--- src/rtl/pb_gesture_decoder.sv ---
// Push-button gesture classifier: turns debounced press/release events into
// single/double click, long press and auto-repeat pulses for downstream control FSMs.
module pb_gesture_decoder #(
  parameter int LONG_CYCLES   = 50_000_000,
  parameter int GAP_CYCLES    = 25_000_000,
  parameter int REPEAT_CYCLES = 10_000_000
) (
  input  logic clk,
  input  logic rst,
  input  logic PB_pressed_status,
  input  logic PB_pressed_pulse,
  input  logic PB_released_pulse,
  output logic single_click,
  output logic double_click,
  output logic long_press,
  output logic repeat_tick,
  output logic busy
);

  localparam int MAX_LG  = (LONG_CYCLES > GAP_CYCLES) ? LONG_CYCLES : GAP_CYCLES;
  localparam int MAX_CYC = (MAX_LG > REPEAT_CYCLES) ? MAX_LG : REPEAT_CYCLES;
  localparam int CW      = $clog2(MAX_CYC);

  localparam logic [CW-1:0] LONG_END = CW'(LONG_CYCLES - 1);
  localparam logic [CW-1:0] GAP_END  = CW'(GAP_CYCLES - 1);
  localparam logic [CW-1:0] REP_END  = CW'(REPEAT_CYCLES - 1);

  typedef enum logic [2:0] {
    IDLE   = 3'd0,
    PRESS1 = 3'd1,
    GAP    = 3'd2,
    PRESS2 = 3'd3,
    HOLD   = 3'd4
  } state_t;

  typedef struct packed {
    logic single_click;
    logic double_click;
    logic long_press;
    logic repeat_tick;
  } evt_t;

  state_t        state;
  logic [CW-1:0] cnt;
  evt_t          evt;

  // A release pulse always masks a coincident press pulse (illegal from the debouncer).
  logic press_ev, rel_ev;
  assign rel_ev   = PB_released_pulse;
  assign press_ev = PB_pressed_pulse & ~PB_released_pulse;

  always_ff @(posedge clk or negedge rst) begin
    if (!rst) begin
      state <= IDLE;
      cnt   <= '0;
      evt   <= '0;
    end else begin
      evt <= '0;
      cnt <= cnt + 1'b1;
      case (state)
        IDLE: begin
          cnt <= '0;
          if (press_ev) state <= PRESS1;
        end
        PRESS1: begin
          if (rel_ev) begin
            state <= GAP;
            cnt   <= '0;
          end else if (cnt == LONG_END) begin
            state          <= HOLD;
            cnt            <= '0;
            evt.long_press <= 1'b1;
          end else if (!PB_pressed_status) begin
            state <= IDLE;
            cnt   <= '0;
          end
        end
        GAP: begin
          if (press_ev) begin
            state <= PRESS2;
            cnt   <= '0;
          end else if (cnt == GAP_END) begin
            state            <= IDLE;
            cnt              <= '0;
            evt.single_click <= 1'b1;
          end
        end
        PRESS2: begin
          if (rel_ev) begin
            state            <= IDLE;
            cnt              <= '0;
            evt.double_click <= 1'b1;
          end else if (cnt == LONG_END) begin
            state          <= HOLD;
            cnt            <= '0;
            evt.long_press <= 1'b1;
          end else if (!PB_pressed_status) begin
            state <= IDLE;
            cnt   <= '0;
          end
        end
        HOLD: begin
          if (rel_ev || !PB_pressed_status) begin
            state <= IDLE;
            cnt   <= '0;
          end else if (cnt == REP_END) begin
            cnt             <= '0;
            evt.repeat_tick <= 1'b1;
          end
        end
        default: begin
          state <= IDLE;
          cnt   <= '0;
        end
      endcase
    end
  end

  assign single_click = evt.single_click;
  assign double_click = evt.double_click;
  assign long_press   = evt.long_press;
  assign repeat_tick  = evt.repeat_tick;
  assign busy         = (state != IDLE);

endmodule

--- config.mk ---
export PLATFORM = asap7
export DESIGN_NAME = pb_gesture_decoder
export DESIGN_NICKNAME = d
export VERILOG_FILES = /design/src/rtl/pb_gesture_decoder.sv
export SDC_FILE = /design/constraint.sdc
export NUM_CORES = 1
export LEC_CHECK = 0
export BUFFER_PORTS_ARGS = -buffer_cell BUFx2_ASAP7_75t_R
export CAP_MARGIN = 25
export CORE_MARGIN = 1.2
export CORE_UTILIZATION = 60
export CORNER = BC
export DETAILED_ROUTE_END_ITERATION = 8
export GPL_ROUTABILITY_DRIVEN = 0
export PLACE_DENSITY = 0.92
export SLEW_MARGIN = 25
export SYNTH_ARGS = -nofsm -noshare
export SYNTH_HDL_FRONTEND = slang
export SYNTH_SLANG_ARGS = --single-unit
--- constraint.sdc ---
# times in ps, capacitances in fF
create_clock -name clk -period 690 [get_ports clk]
set_input_delay 34.5 -clock clk [delete_from_list [all_inputs] [get_ports clk]]
set_output_delay 34.5 -clock clk [all_outputs]
set_load 2 [all_outputs]
Word-level counts from Yosys, hierarchy flattened:

Index checks and enable logic that the tools add are counted.

* flip-flop bits (word level): 33
* input bits: 5
* output and inout bits: 5
* word-level logic and storage cells: 53

* add/subtract/negate cells: 1
* eq/ne operators: 10
* mux-type cells: 28
* bitwise gates (word level): 2
* reductions and logical operators: 6

Operator list (number)
* $mux W26: 7
* $pmux W26 S3: 1
* $add A26 B1 Y26 const B: 1
* $eq A26 B24 Y1 const B: 1
* $eq A26 B25 Y1 const B: 1
* $eq A26 B26 Y1 const B: 1
* $mux W3: 8
* $pmux W3 S5: 1
* $mux W1: 11
* $eq A3 B2 Y1 const B: 2
* $ne A2 B2 Y1 const B: 2
* $eq A3 B1 Y1 const B: 1
* $eq A3 B3 Y1 const B: 1
* $logic_not A3 Y1: 1
* $ne A3 B3 Y1 const B: 1
* $reduce_and A3 Y1: 1
* $reduce_bool A3 Y1: 1
* $reduce_or A2 Y1: 1
* $and A1 B1 Y1: 1
* $logic_not A1 Y1: 1
* $logic_or A1 B1 Y1: 1
* $not A1 Y1: 1

Longest topological paths before layout:

Gate-level depths: netlist of the first run.

* depth in word-level cells: 5
* gate-level depth with buffers: 7
* depth with buffers taken out: 5

Worst setup path after synthesis of the first run:

No wires, ideal clock.

* path kind: register to register
* start point: register cnt[0]
* end point: register cnt[22]
* library setup time: 14.7 ps
* arrival: 219.0 ps
* data required time: 675.3 ps
* slack: 456.4 ps
* stages on the path, launching flop included: 7
* path buffers: 1
* period minus slack after synthesis: 233.6 ps
* cells stage by stage: DFFASRHQNx1 > OR5x1 > OR4x1 > BUFx6f > OR4x1 > XNOR2x2 > OA21x2

* word-level cells in the longest chain between the ends: 5
* elaborated cells between the ends (all ways): 12
* classes of those cells: add/sub (1); eq/ne (3); mux (8)

RTL lines
* from (decl): line 44 `logic [CW-1:0] cnt;`
* from (signal assigned): line 59 `cnt <= cnt + 1'b1;`
* $add A26 B1 Y26: line 59
* $mux W26: line 73, 97
* $mux W26: line 93 `end else if (cnt == LONG_END) begin`
* $mux W26: line 89 `if (rel_ev) begin`
* $pmux W26 S3 *: line 60 `case (state)`

Mark *: on every way between the ends. The rest lies on a longest branch, timed or not.
A chain may end at the register's enable or synchronous reset.

Worst setup path after layout of the first run:

Ends and elaborated chain as after synthesis.

==> results of run 1 <==
[per-stage QoR]
step	instance area, um2	instances	utilization [%]	power [W]	hold slack [ps]
after floorplan	28.0	212	-	0.0000716	17.6
after global placement	29.5	263	69.1	0.0000738	55.2
after detailed placement	29.5	263	69.1	0.0000742	55.1
after CTS	30.2	271	70.7	0.000116	12.0
after global routing	30.2	271	70.7	0.000120	12.2
final	30.2	271	70.7	0.000116	10.3
[layer usage]
layer | part of all wire [%] | vias to the layer above
M1 | - | 691
M2 | 38 | 1010
M3 | 51 | 100
M4 | 8.2 | 15
M5 | 2.9 | 0
M6 | 0 | 0
M7 | 0 | -
[synth_stat cells (all sizes together)]
| library cell | count |
|---|---|
| NAND2 | 10 |
| OR5 | 4 |
| OA211 | 15 |
| OR2 | 9 |
| NOR2 | 2 |
| TIEHI | 1 |
| OAI21 | 8 |
| AND5 | 1 |
| DFFASRHQN | 33 |
| AO21 | 1 |
| OA21 | 15 |
| OR4 | 18 |
| OA22 | 1 |
| INV | 22 |
| AO22 | 2 |
| AND2 | 4 |
| AND3 | 2 |
| BUF | 6 |
| AND4 | 1 |
| XNOR2 | 4 |
| XOR2 | 6 |
| OR3 | 15 |
[kinds of logic after synthesis]
group	Yosys count	synth area share [%]
other	1	0.164
AND/OR/NAND/NOR	66	23.3
flip-flops	33	47.0
XOR/XNOR	10	6.02
AO/OA/AOI/OAI	42	17.7
buffers and inverters	28	5.86
[layout by cell type (no fill, tap or decap), types with 4 or more instances in the layout]
cell type    Yosys  final
DFFASRHQNx1     33     33
OA211x2         15     15
INVx1           22     22
XNOR2x2          4      4
OA21x2          15     15
OAI21x1          8      8
TIEHIx1          1     33
OR3x1           15     15
AND2x2           4      4
OR5x1            4      4
XOR2x2           6      6
BUFx2            3     15
OR4x1           18     18
NAND2x1         10     10
OR2x2            9      9
[worst max-delay path by stage]
stage	startpoint	to	slack, ps
4_1_cts	cnt[0]$_DFF_PN0_	cnt[22]$_DFF_PN0_	435
6_report	cnt[0]$_DFF_PN0_	cnt[22]$_DFF_PN0_	433
5_1_grt	cnt[0]$_DFF_PN0_	cnt[22]$_DFF_PN0_	427
3_3_place_gp	cnt[0]$_DFF_PN0_	cnt[22]$_DFF_PN0_	443
2_1_floorplan	cnt[0]$_DFF_PN0_	cnt[22]$_DFF_PN0_	456
3_5_place_dp	cnt[0]$_DFF_PN0_	cnt[22]$_DFF_PN0_	440
[layout make-up]
cell class                 instances  share of cell area, %
inverter                          22                   3.19
timing repair buffer               9                   2.17
multi-input combinational        118                   41.5
clock buffer                       7                   2.03
clock inverter                     1                  0.242
tie                               33                   4.78
tap                               48                   4.64
sequential                        33                   41.4
[critical path: cells and delay by family, from the launching register on]
kind | cells | cell delay (ps)
AND/OR/NAND/NOR | 3 | 143
flip-flops | 1 | 60
XOR/XNOR | 1 | 24
AO/OA/AOI/OAI | 1 | 15
[registers in the layout (all words and copies together) (netlist names)]
name	count
repeat_tick	1
state	3
double_click	1
single_click	1
cnt	26
long_press	1
[power by group]
part	switching (W)	internal, W	total [W]
Clock	0.0000239	0.0000188	0.0000427
Combinational	0.0000134	0.00000973	0.0000232
Sequential	0.00000435	0.0000454	0.0000498
==> flow_summary.ini, run 1 <==
[run_status]
status = completed

[logic_synthesis]
yosys_warnings = 1
synthDistinctLibCells = 25
yosys.area.top_type = DFFASRHQNx1
yosysSeqAreaShare_pct = 47.0
syn-instance-count = 180
syn_area_per_cell_um2 = 0.148
ys_seq_elements = 33
synth_area_leaders = DFFASRHQNx1 47%, OR4x1 6.9%, OA211x2 6.6%, OA21x2 5.7%, OR3x1 4.9%
syn_area_um2 = 26.6
synth_top_area_share_pct = 47.0

[floorplanning]
num_rows = 24
pin_count = 10
die-area_um2 = 82.1
die_h_um = 9.06
start_util_pct = 62.4
die_x_um = 9.06
core_area_um2 = 42.7

[timing]
finalCriticalPeriod_ps = 257
slew_headroom_pct = 68.4
setup_slack_ps = 433
period_share_pct = 37.3
drv_slew = 0
max_freq_mhz = 3880
fin_tns_setup_ps = 0
hold_violations = 0
rsz0062_at_grt = no
setup_viol = 0
finClkSkew_ps = 3.97
worstMarginPinSlew_ps = 101

[detailed_routing]
drc = 0
via_per_inst = 6.70
firstDrtPassIters = 3
wl_m2_um = 156
drt_iter0_drc = 48
wl_per_cell_um = 1.54
finalWirelength_um = 416
wl_m3_um = 212
vias = 1816
route.m4.wl_um = 34
drtAntennaViolNets = 0

[cts]
clkLatencyLatePin_ps = 38
root_buffer = BUFx2
clk_pin_slew_worst_paths_ps = 24
numCtsBuffers = 5
holdBufCountCts = 0
clock-sinks = 33
tritoncts = done
htreeDepth = 2
clockBufferDepth = 2
post_cts.repair.setup_buffers = 0
post_cts_resized = 0

[critical_path]
rr_startpoint = cnt[0]$_DFF_PN0_
end_kind = flip-flop
max_stage_delay_ps = 60
r2r-end = cnt[22]$_DFF_PN0_
crit_arrival_ps = 282
cp_slowest_cell = DFFASRHQNx1
cp_max_fo = 11
cp_cell_sequence = OR5x1 > OR4x1 > OR4x1 > XNOR2x2 > OA21x2
cp.required_ps = 714
crit_type = reg -> reg
worstRegToRegCells = 5
r2r_slack_ps = 433
cpMostUsedCell = OR4x1
cp-start-kind = flip-flop

[global_route]
gr-usage-m2_pct = 16.4
grt_max_degree = 34
gr-usage-m4_pct = 1.80
grt-ovfl-total = 0
grt_pass1_vias = 1673
top_usage_layer = M2
m3_usage_pct = 13.8
grt_usage_pct = 7.06
grt_first_pass_wirelength_um = 733

[worst_hold_path]
holdCritPathClass = in -> async

[pwr]
power.density_mw_per_mm2 = 3830
p_leak_nw = 14.0
ir_worst_vdd_mv = 0.872

[layout]
area_growth_pct = 13.3
fill_cells = 220
final_nets = 227
register_area_um2 = 12.5
n_antenna_cell = 0
layout-drive-gt1-share_pct = 32.3
multi_input_area_um2 = 12.5

[flow_run]
cap_viol_max_count = 0

[place]
hpwl_um = 297
port-buffer-count = 9
dp_slack_ps = 440
No activity file was read; power rests on OpenSTA's default activity.
==> run 2: changes to the inputs <==
==> constraint.sdc (replaced) <==
# times in ps, capacitances in fF
create_clock -name clk -period 260 [get_ports clk]
set_input_delay 13 -clock clk [delete_from_list [all_inputs] [get_ports clk]]
set_output_delay 13 -clock clk [all_outputs]
set_load 2 [all_outputs]
==> run 2 against run 1 <==
Net effect:
- clock power is 130% higher
- critical path depth stayed put
- register-to-register slack worse by 420 ps
- global-route usage is 0.18 points higher
- setup slack worse by 420 ps
- sequential power grew to 2.6 times the previous value
- routed wire length is 8.4% higher
- critical endpoint is now cnt[12]$_DFF_PN0_
==> flow_summary.ini, run 2 (synthesis results as in run 1) <==
[cts]
numCtsBuffers = 5
tritoncts = done
root_buffer = BUFx2
htreeDepth = 2
clkLatencyLatePin_ps = 37
clockBufferDepth = 2
clk_pin_slew_worst_paths_ps = 21
clock-sinks = 33
post_cts.repair.setup_buffers = 0

[timing]
rsz0062_at_grt = no
hold_violations = 0
finClkSkew_ps = 3.14
fin_tns_setup_ps = 0
max_freq_mhz = 3980
period_share_pct = 96.6
finalCriticalPeriod_ps = 251
slew_headroom_pct = 67.3
setup_viol = 0
drv_slew = 0
worstMarginPinSlew_ps = 105

[floorplanning]
die-area_um2 = 82.1
pin_count = 10
num_rows = 24
die_x_um = 9.06
die_h_um = 9.06
start_util_pct = 62.4
core_area_um2 = 42.7

[global_route]
grt_first_pass_wirelength_um = 739
grt-ovfl-total = 0
grt_pass1_vias = 1643
grt_usage_pct = 7.24
grt_max_degree = 34

[detailed_routing]
finalWirelength_um = 451
vias = 1854
drt_iter0_drc = 37
firstDrtPassIters = 3
drc = 0
wl_per_cell_um = 1.62
via_per_inst = 6.67
drtAntennaViolNets = 0

[flow_run]
cap_viol_max_count = 0

[layout]
final_nets = 234
finish.utilization_pct = 71.8
largest_registers = cnt: 26 flops, state: 3 flops
fill_cells = 223
mostFrequentLayoutCells = 33 x DFFASRHQNx1, 33 x TIEHIx1, 22 x INVx1
n_antenna_cell = 0
top_register = cnt
largest_reg_flops = 26
layout-drive-gt1-share_pct = 34.3
finalInstanceArea_um2 = 30.7
area_growth_pct = 15.1

[place]
port-buffer-count = 9
hpwl_um = 335
dpl-instance-area_um2 = 29.9

[critical_path]
worstRegToRegCells = 5
end_kind = flip-flop
cp_max_fo = 26
crit_arrival_ps = 284
r2r_slack_ps = 9
r2r-end = cnt[12]$_DFF_PN0_
cp-startpoint = cnt[2]$_DFF_PN0_
crit_type = reg -> reg
rr_startpoint = cnt[2]$_DFF_PN0_
cp-endpoint = cnt[12]$_DFF_PN0_
cp.required_ps = 292
cp-start-kind = flip-flop

[pwr]
power.density_mw_per_mm2 = 9800
p_leak_nw = 14.7
ir_worst_vdd_mv = 2.54

[run_status]
status = completed

[worst_hold_path]
holdCritPathClass = in -> async
## run 2: worst min-delay path by stage
stage                           startpoint                    to  slack (ps)  depth (start not counted)
after detailed placement               rst     cnt[20]$_DFF_PN0_          34                          1
after CTS                 PB_pressed_pulse  state[0]$_DFFE_PN0P_           2                          3
final                                  rst     cnt[19]$_DFF_PN0_           3                          2
after floorplan                        rst      cnt[0]$_DFF_PN0_          -4                          0
after global routing      PB_pressed_pulse  state[0]$_DFFE_PN0P_         0.5                          3
after global placement                 rst     cnt[20]$_DFF_PN0_          33                          1
## run 2: repair_timing
item	4_1_cts	5_1_grt
hold buffers	2	0
endpoints found under the hold margin	35	0
resized for setup	0	0
## run 2: cell type report
type	instances	area (um2)	share of cell area (%)
multi-input combinational	118	12.5	40.8
sequential	33	12.5	40.8
tie	33	1.44	4.71
tap	48	1.40	4.56
timing repair buffer	16	1.24	4.04
inverter	22	0.962	3.14
clock buffer	8	0.583	1.90
## run 2: critical path, cell delays in order (launching register included)
cell,delay [ps]
DFFASRHQNx1,53
OR5x1,48
OR2x2,26
OR5x1,33
AO22x2,41
OA211x2,36
## run 2: report_power, final
| group | internal [W] | switching [W] | total [W] |
|---|---|---|---|
| Sequential | 0.000121 | 0.00000776 | 0.000128 |
| Clock | 0.0000405 | 0.0000597 | 0.000100 |
| Combinational | 0.0000309 | 0.0000409 | 0.0000719 |
## run 2: through the flow
stage / worst slack [ps] / hold slack, ps / cells / total power [W]
6_report: 8.75 / 2.67 / 278 / 0.000300
3_5_place_dp: 19.1 / 33.6 / 268 / 0.000203
3_3_place_gp: 23.7 / 33.2 / 268 / 0.000201
5_1_grt: 7.67 / 0.495 / 278 / 0.000311
2_1_floorplan: 26.4 / -3.90 / 212 / 0.000190
4_1_cts: 16.1 / 1.98 / 278 / 0.000301
## run 2: metal layers
metal  GRT usage (%)  part of all wire, %  wire length (um)
M2              15.2                   35               156
M3              15.5                   54               243
M4              1.80                  7.8                35
M5              2.57                  3.3                15
M6                 0                    0                 0
M7                 0                    0                 0
==> run 3: changes to the inputs <==
--- a/config.mk
+++ b/config.mk
@@ -8,11 +8,12 @@
 export BUFFER_PORTS_ARGS = -buffer_cell BUFx2_ASAP7_75t_R
 export CAP_MARGIN = 25
 export CORE_MARGIN = 1.2
-export CORE_UTILIZATION = 60
+export CORE_UTILIZATION = 62
 export CORNER = BC
+export CTS_BUF_LIST = BUFx4_ASAP7_75t_R BUFx8_ASAP7_75t_R
 export DETAILED_ROUTE_END_ITERATION = 8
 export GPL_ROUTABILITY_DRIVEN = 0
-export PLACE_DENSITY = 0.92
+export PLACE_DENSITY = 0.94
 export SLEW_MARGIN = 25
 export SYNTH_ARGS = -nofsm -noshare
 export SYNTH_HDL_FRONTEND = slang
==> run 3 against run 2 <==
Net effect:
- count of clock-buffer cells in the layout shrank 3
- routed wire length rose by 1.8%
- sequential share of layout area shrank 0.50 points
- power up 5.9%
- cell area rose by 1.2%
- via count increased by 2.8%
- non-clock buffer count rose by 4
- worst hold slack got worse by 0.49 ps
- utilization increased by 5.3 points
==> flow_summary.ini, run 3 (synthesis results as in run 1) <==
[pwr]
pwr-share-clk_pct = 37.3
seqPwrFrac_pct = 40.9
swShare_pct = 36.5
p_leak_nw = 15.1
ir_worst_vdd_mv = 3.65
intPower_w = 0.000202
power.density_mw_per_mm2 = 10300
power.total_w = 0.000318
power_switching_w = 0.000116
p_comb_share_pct = 21.7

[critical_path]
rr_startpoint = cnt[1]$_DFF_PN0_
crit_type = reg -> reg
cp.required_ps = 297
cp_max_fo = 26
r2r-end = cnt[12]$_DFF_PN0_
crit_arrival_ps = 287
worstRegToRegCells = 5
cp-start-kind = flip-flop
end_kind = flip-flop
r2r_slack_ps = 10

[timing]
finalCriticalPeriod_ps = 250
finClkSkew_ps = 3.21
rsz0062_at_grt = no
period_share_pct = 96.2
max_freq_mhz = 4000
fin_tns_setup_ps = 0
setup_viol = 0
hold_violations = 0
slew_headroom_pct = 71.7
drv_slew = 0
fin_hold_ws_ps = 2.19
setup_slack_ps = 9.81
worstMarginPinSlew_ps = 90.7

[layout]
largest_reg_flops = 26
final_nets = 238
mostFrequentLayoutCells = 33 x DFFASRHQNx1, 33 x TIEHIx1, 22 x INVx1
n_antenna_cell = 0
area_growth_pct = 16.5
fill_cells = 182
layout-drive-gt1-share_pct = 35.5
top_register = cnt
register_area_um2 = 12.5
finish.utilization_pct = 77.1
multi_input_area_um2 = 12.5
largest_registers = cnt: 26 flops, state: 3 flops

[floorplanning]
die-area_um2 = 80.2
core_area_um2 = 40.2
start_util_pct = 66.2
die_h_um = 8.95
num_rows = 23
pin_count = 10
die_x_um = 8.95

[detailed_routing]
drtAntennaViolNets = 0
via_per_inst = 6.81
drt_iter0_drc = 43
wl_per_cell_um = 1.64
drc = 0
finalWirelength_um = 459
firstDrtPassIters = 2
vias = 1906

[global_route]
grt-ovfl-total = 0
grt_pass1_vias = 1792
grt_first_pass_wirelength_um = 777
grt_usage_pct = 7.62
grt_max_degree = 30

[place]
dp_slack_ps = 15.9
port-buffer-count = 9
hpwl_um = 346

[worst_hold_path]
min_from = PB_released_pulse
holdCritPathClass = in -> reg
min_to = long_press$_DFF_PN0_
hold_depth = 4

[cts]
root_buffer = BUFx4
numCtsBuffers = 5
clkLatencyLatePin_ps = 42
clockBufferDepth = 2
clock-sinks = 33
post_cts_resized = 0
htreeDepth = 2
tritoncts = done
clk_pin_slew_worst_paths_ps = 17

[run_status]
status = completed

[flow_run]
cap_viol_max_count = 0
run 3: final cells by class:
class / instances / area share (%)
Sequential cell: 33 / 40.3
Tie cell: 33 / 4.65
Clock buffer: 5 / 1.64
Multi-Input combinational cell: 118 / 40.3
Tap cell: 46 / 4.32
Clock inverter: 3 / 0.658
Timing Repair Buffer: 20 / 4.98
Inverter: 22 / 3.10
run 3: critical path, cell delays in order (launching register included):
cell and delay (ps):
DFFASRHQNx1 56, OR5x1 49, OR2x2 25, OR5x1 32, AO22x2 44, OA211x2 35
run 3: through the flow:
stage | instances | cell area, um2
finish | 280 | 31.0
global route | 280 | 31.0
CTS | 280 | 31.0
detailed placement | 267 | 30.0
global placement | 267 | 30.0
floorplan | 212 | 28.0
run 3: how the worst max path moves through the flow:
stage | end | depth (start not counted) | slack (ps) | startpoint
6_report | cnt[12]$_DFF_PN0_ | 5 | 10 | cnt[1]$_DFF_PN0_
5_1_grt | cnt[23]$_DFF_PN0_ | 5 | 6 | cnt[1]$_DFF_PN0_
4_1_cts | cnt[12]$_DFF_PN0_ | 5 | 13 | cnt[1]$_DFF_PN0_
3_5_place_dp | cnt[4]$_DFF_PN0_ | 5 | 16 | cnt[1]$_DFF_PN0_
3_3_place_gp | cnt[4]$_DFF_PN0_ | 5 | 19 | cnt[1]$_DFF_PN0_
2_1_floorplan | cnt[22]$_DFF_PN0_ | 6 | 26 | cnt[0]$_DFF_PN0_
run 3: power groups by stage:
stage,sequential (W),combinational [W],clock (W)
2_1_floorplan,0.000134,0.0000556,0
4_1_cts,0.000130,0.0000688,0.000120
3_5_place_dp,0.000133,0.0000668,0
3_3_place_gp,0.000133,0.0000659,0
5_1_grt,0.000131,0.0000724,0.000125
6_report,0.000130,0.0000692,0.000119
run 3: repair_timing:
item | 4_1_cts | 5_1_grt
endpoints found under the hold margin | 36 | 0
hold buffers | 5 | 0
setup buffers | 0 | 0
run 3: per-layer routing:
| metal | wire length [um] | GRT usage [%] | vias to the layer above | part of all wire [%] |
|---|---|---|---|---|
| M1 | - | - | 713 | - |
| M5 | 12 | 2.50 | 0 | 2.6 |
| M3 | 255 | 17.2 | 113 | 56 |
| M6 | 0 | 0 | 0 | 0 |
| M7 | 0 | 0 | - | 0 |
| M2 | 145 | 15.0 | 1068 | 32 |
| M4 | 45 | 2.19 | 12 | 9.8 |
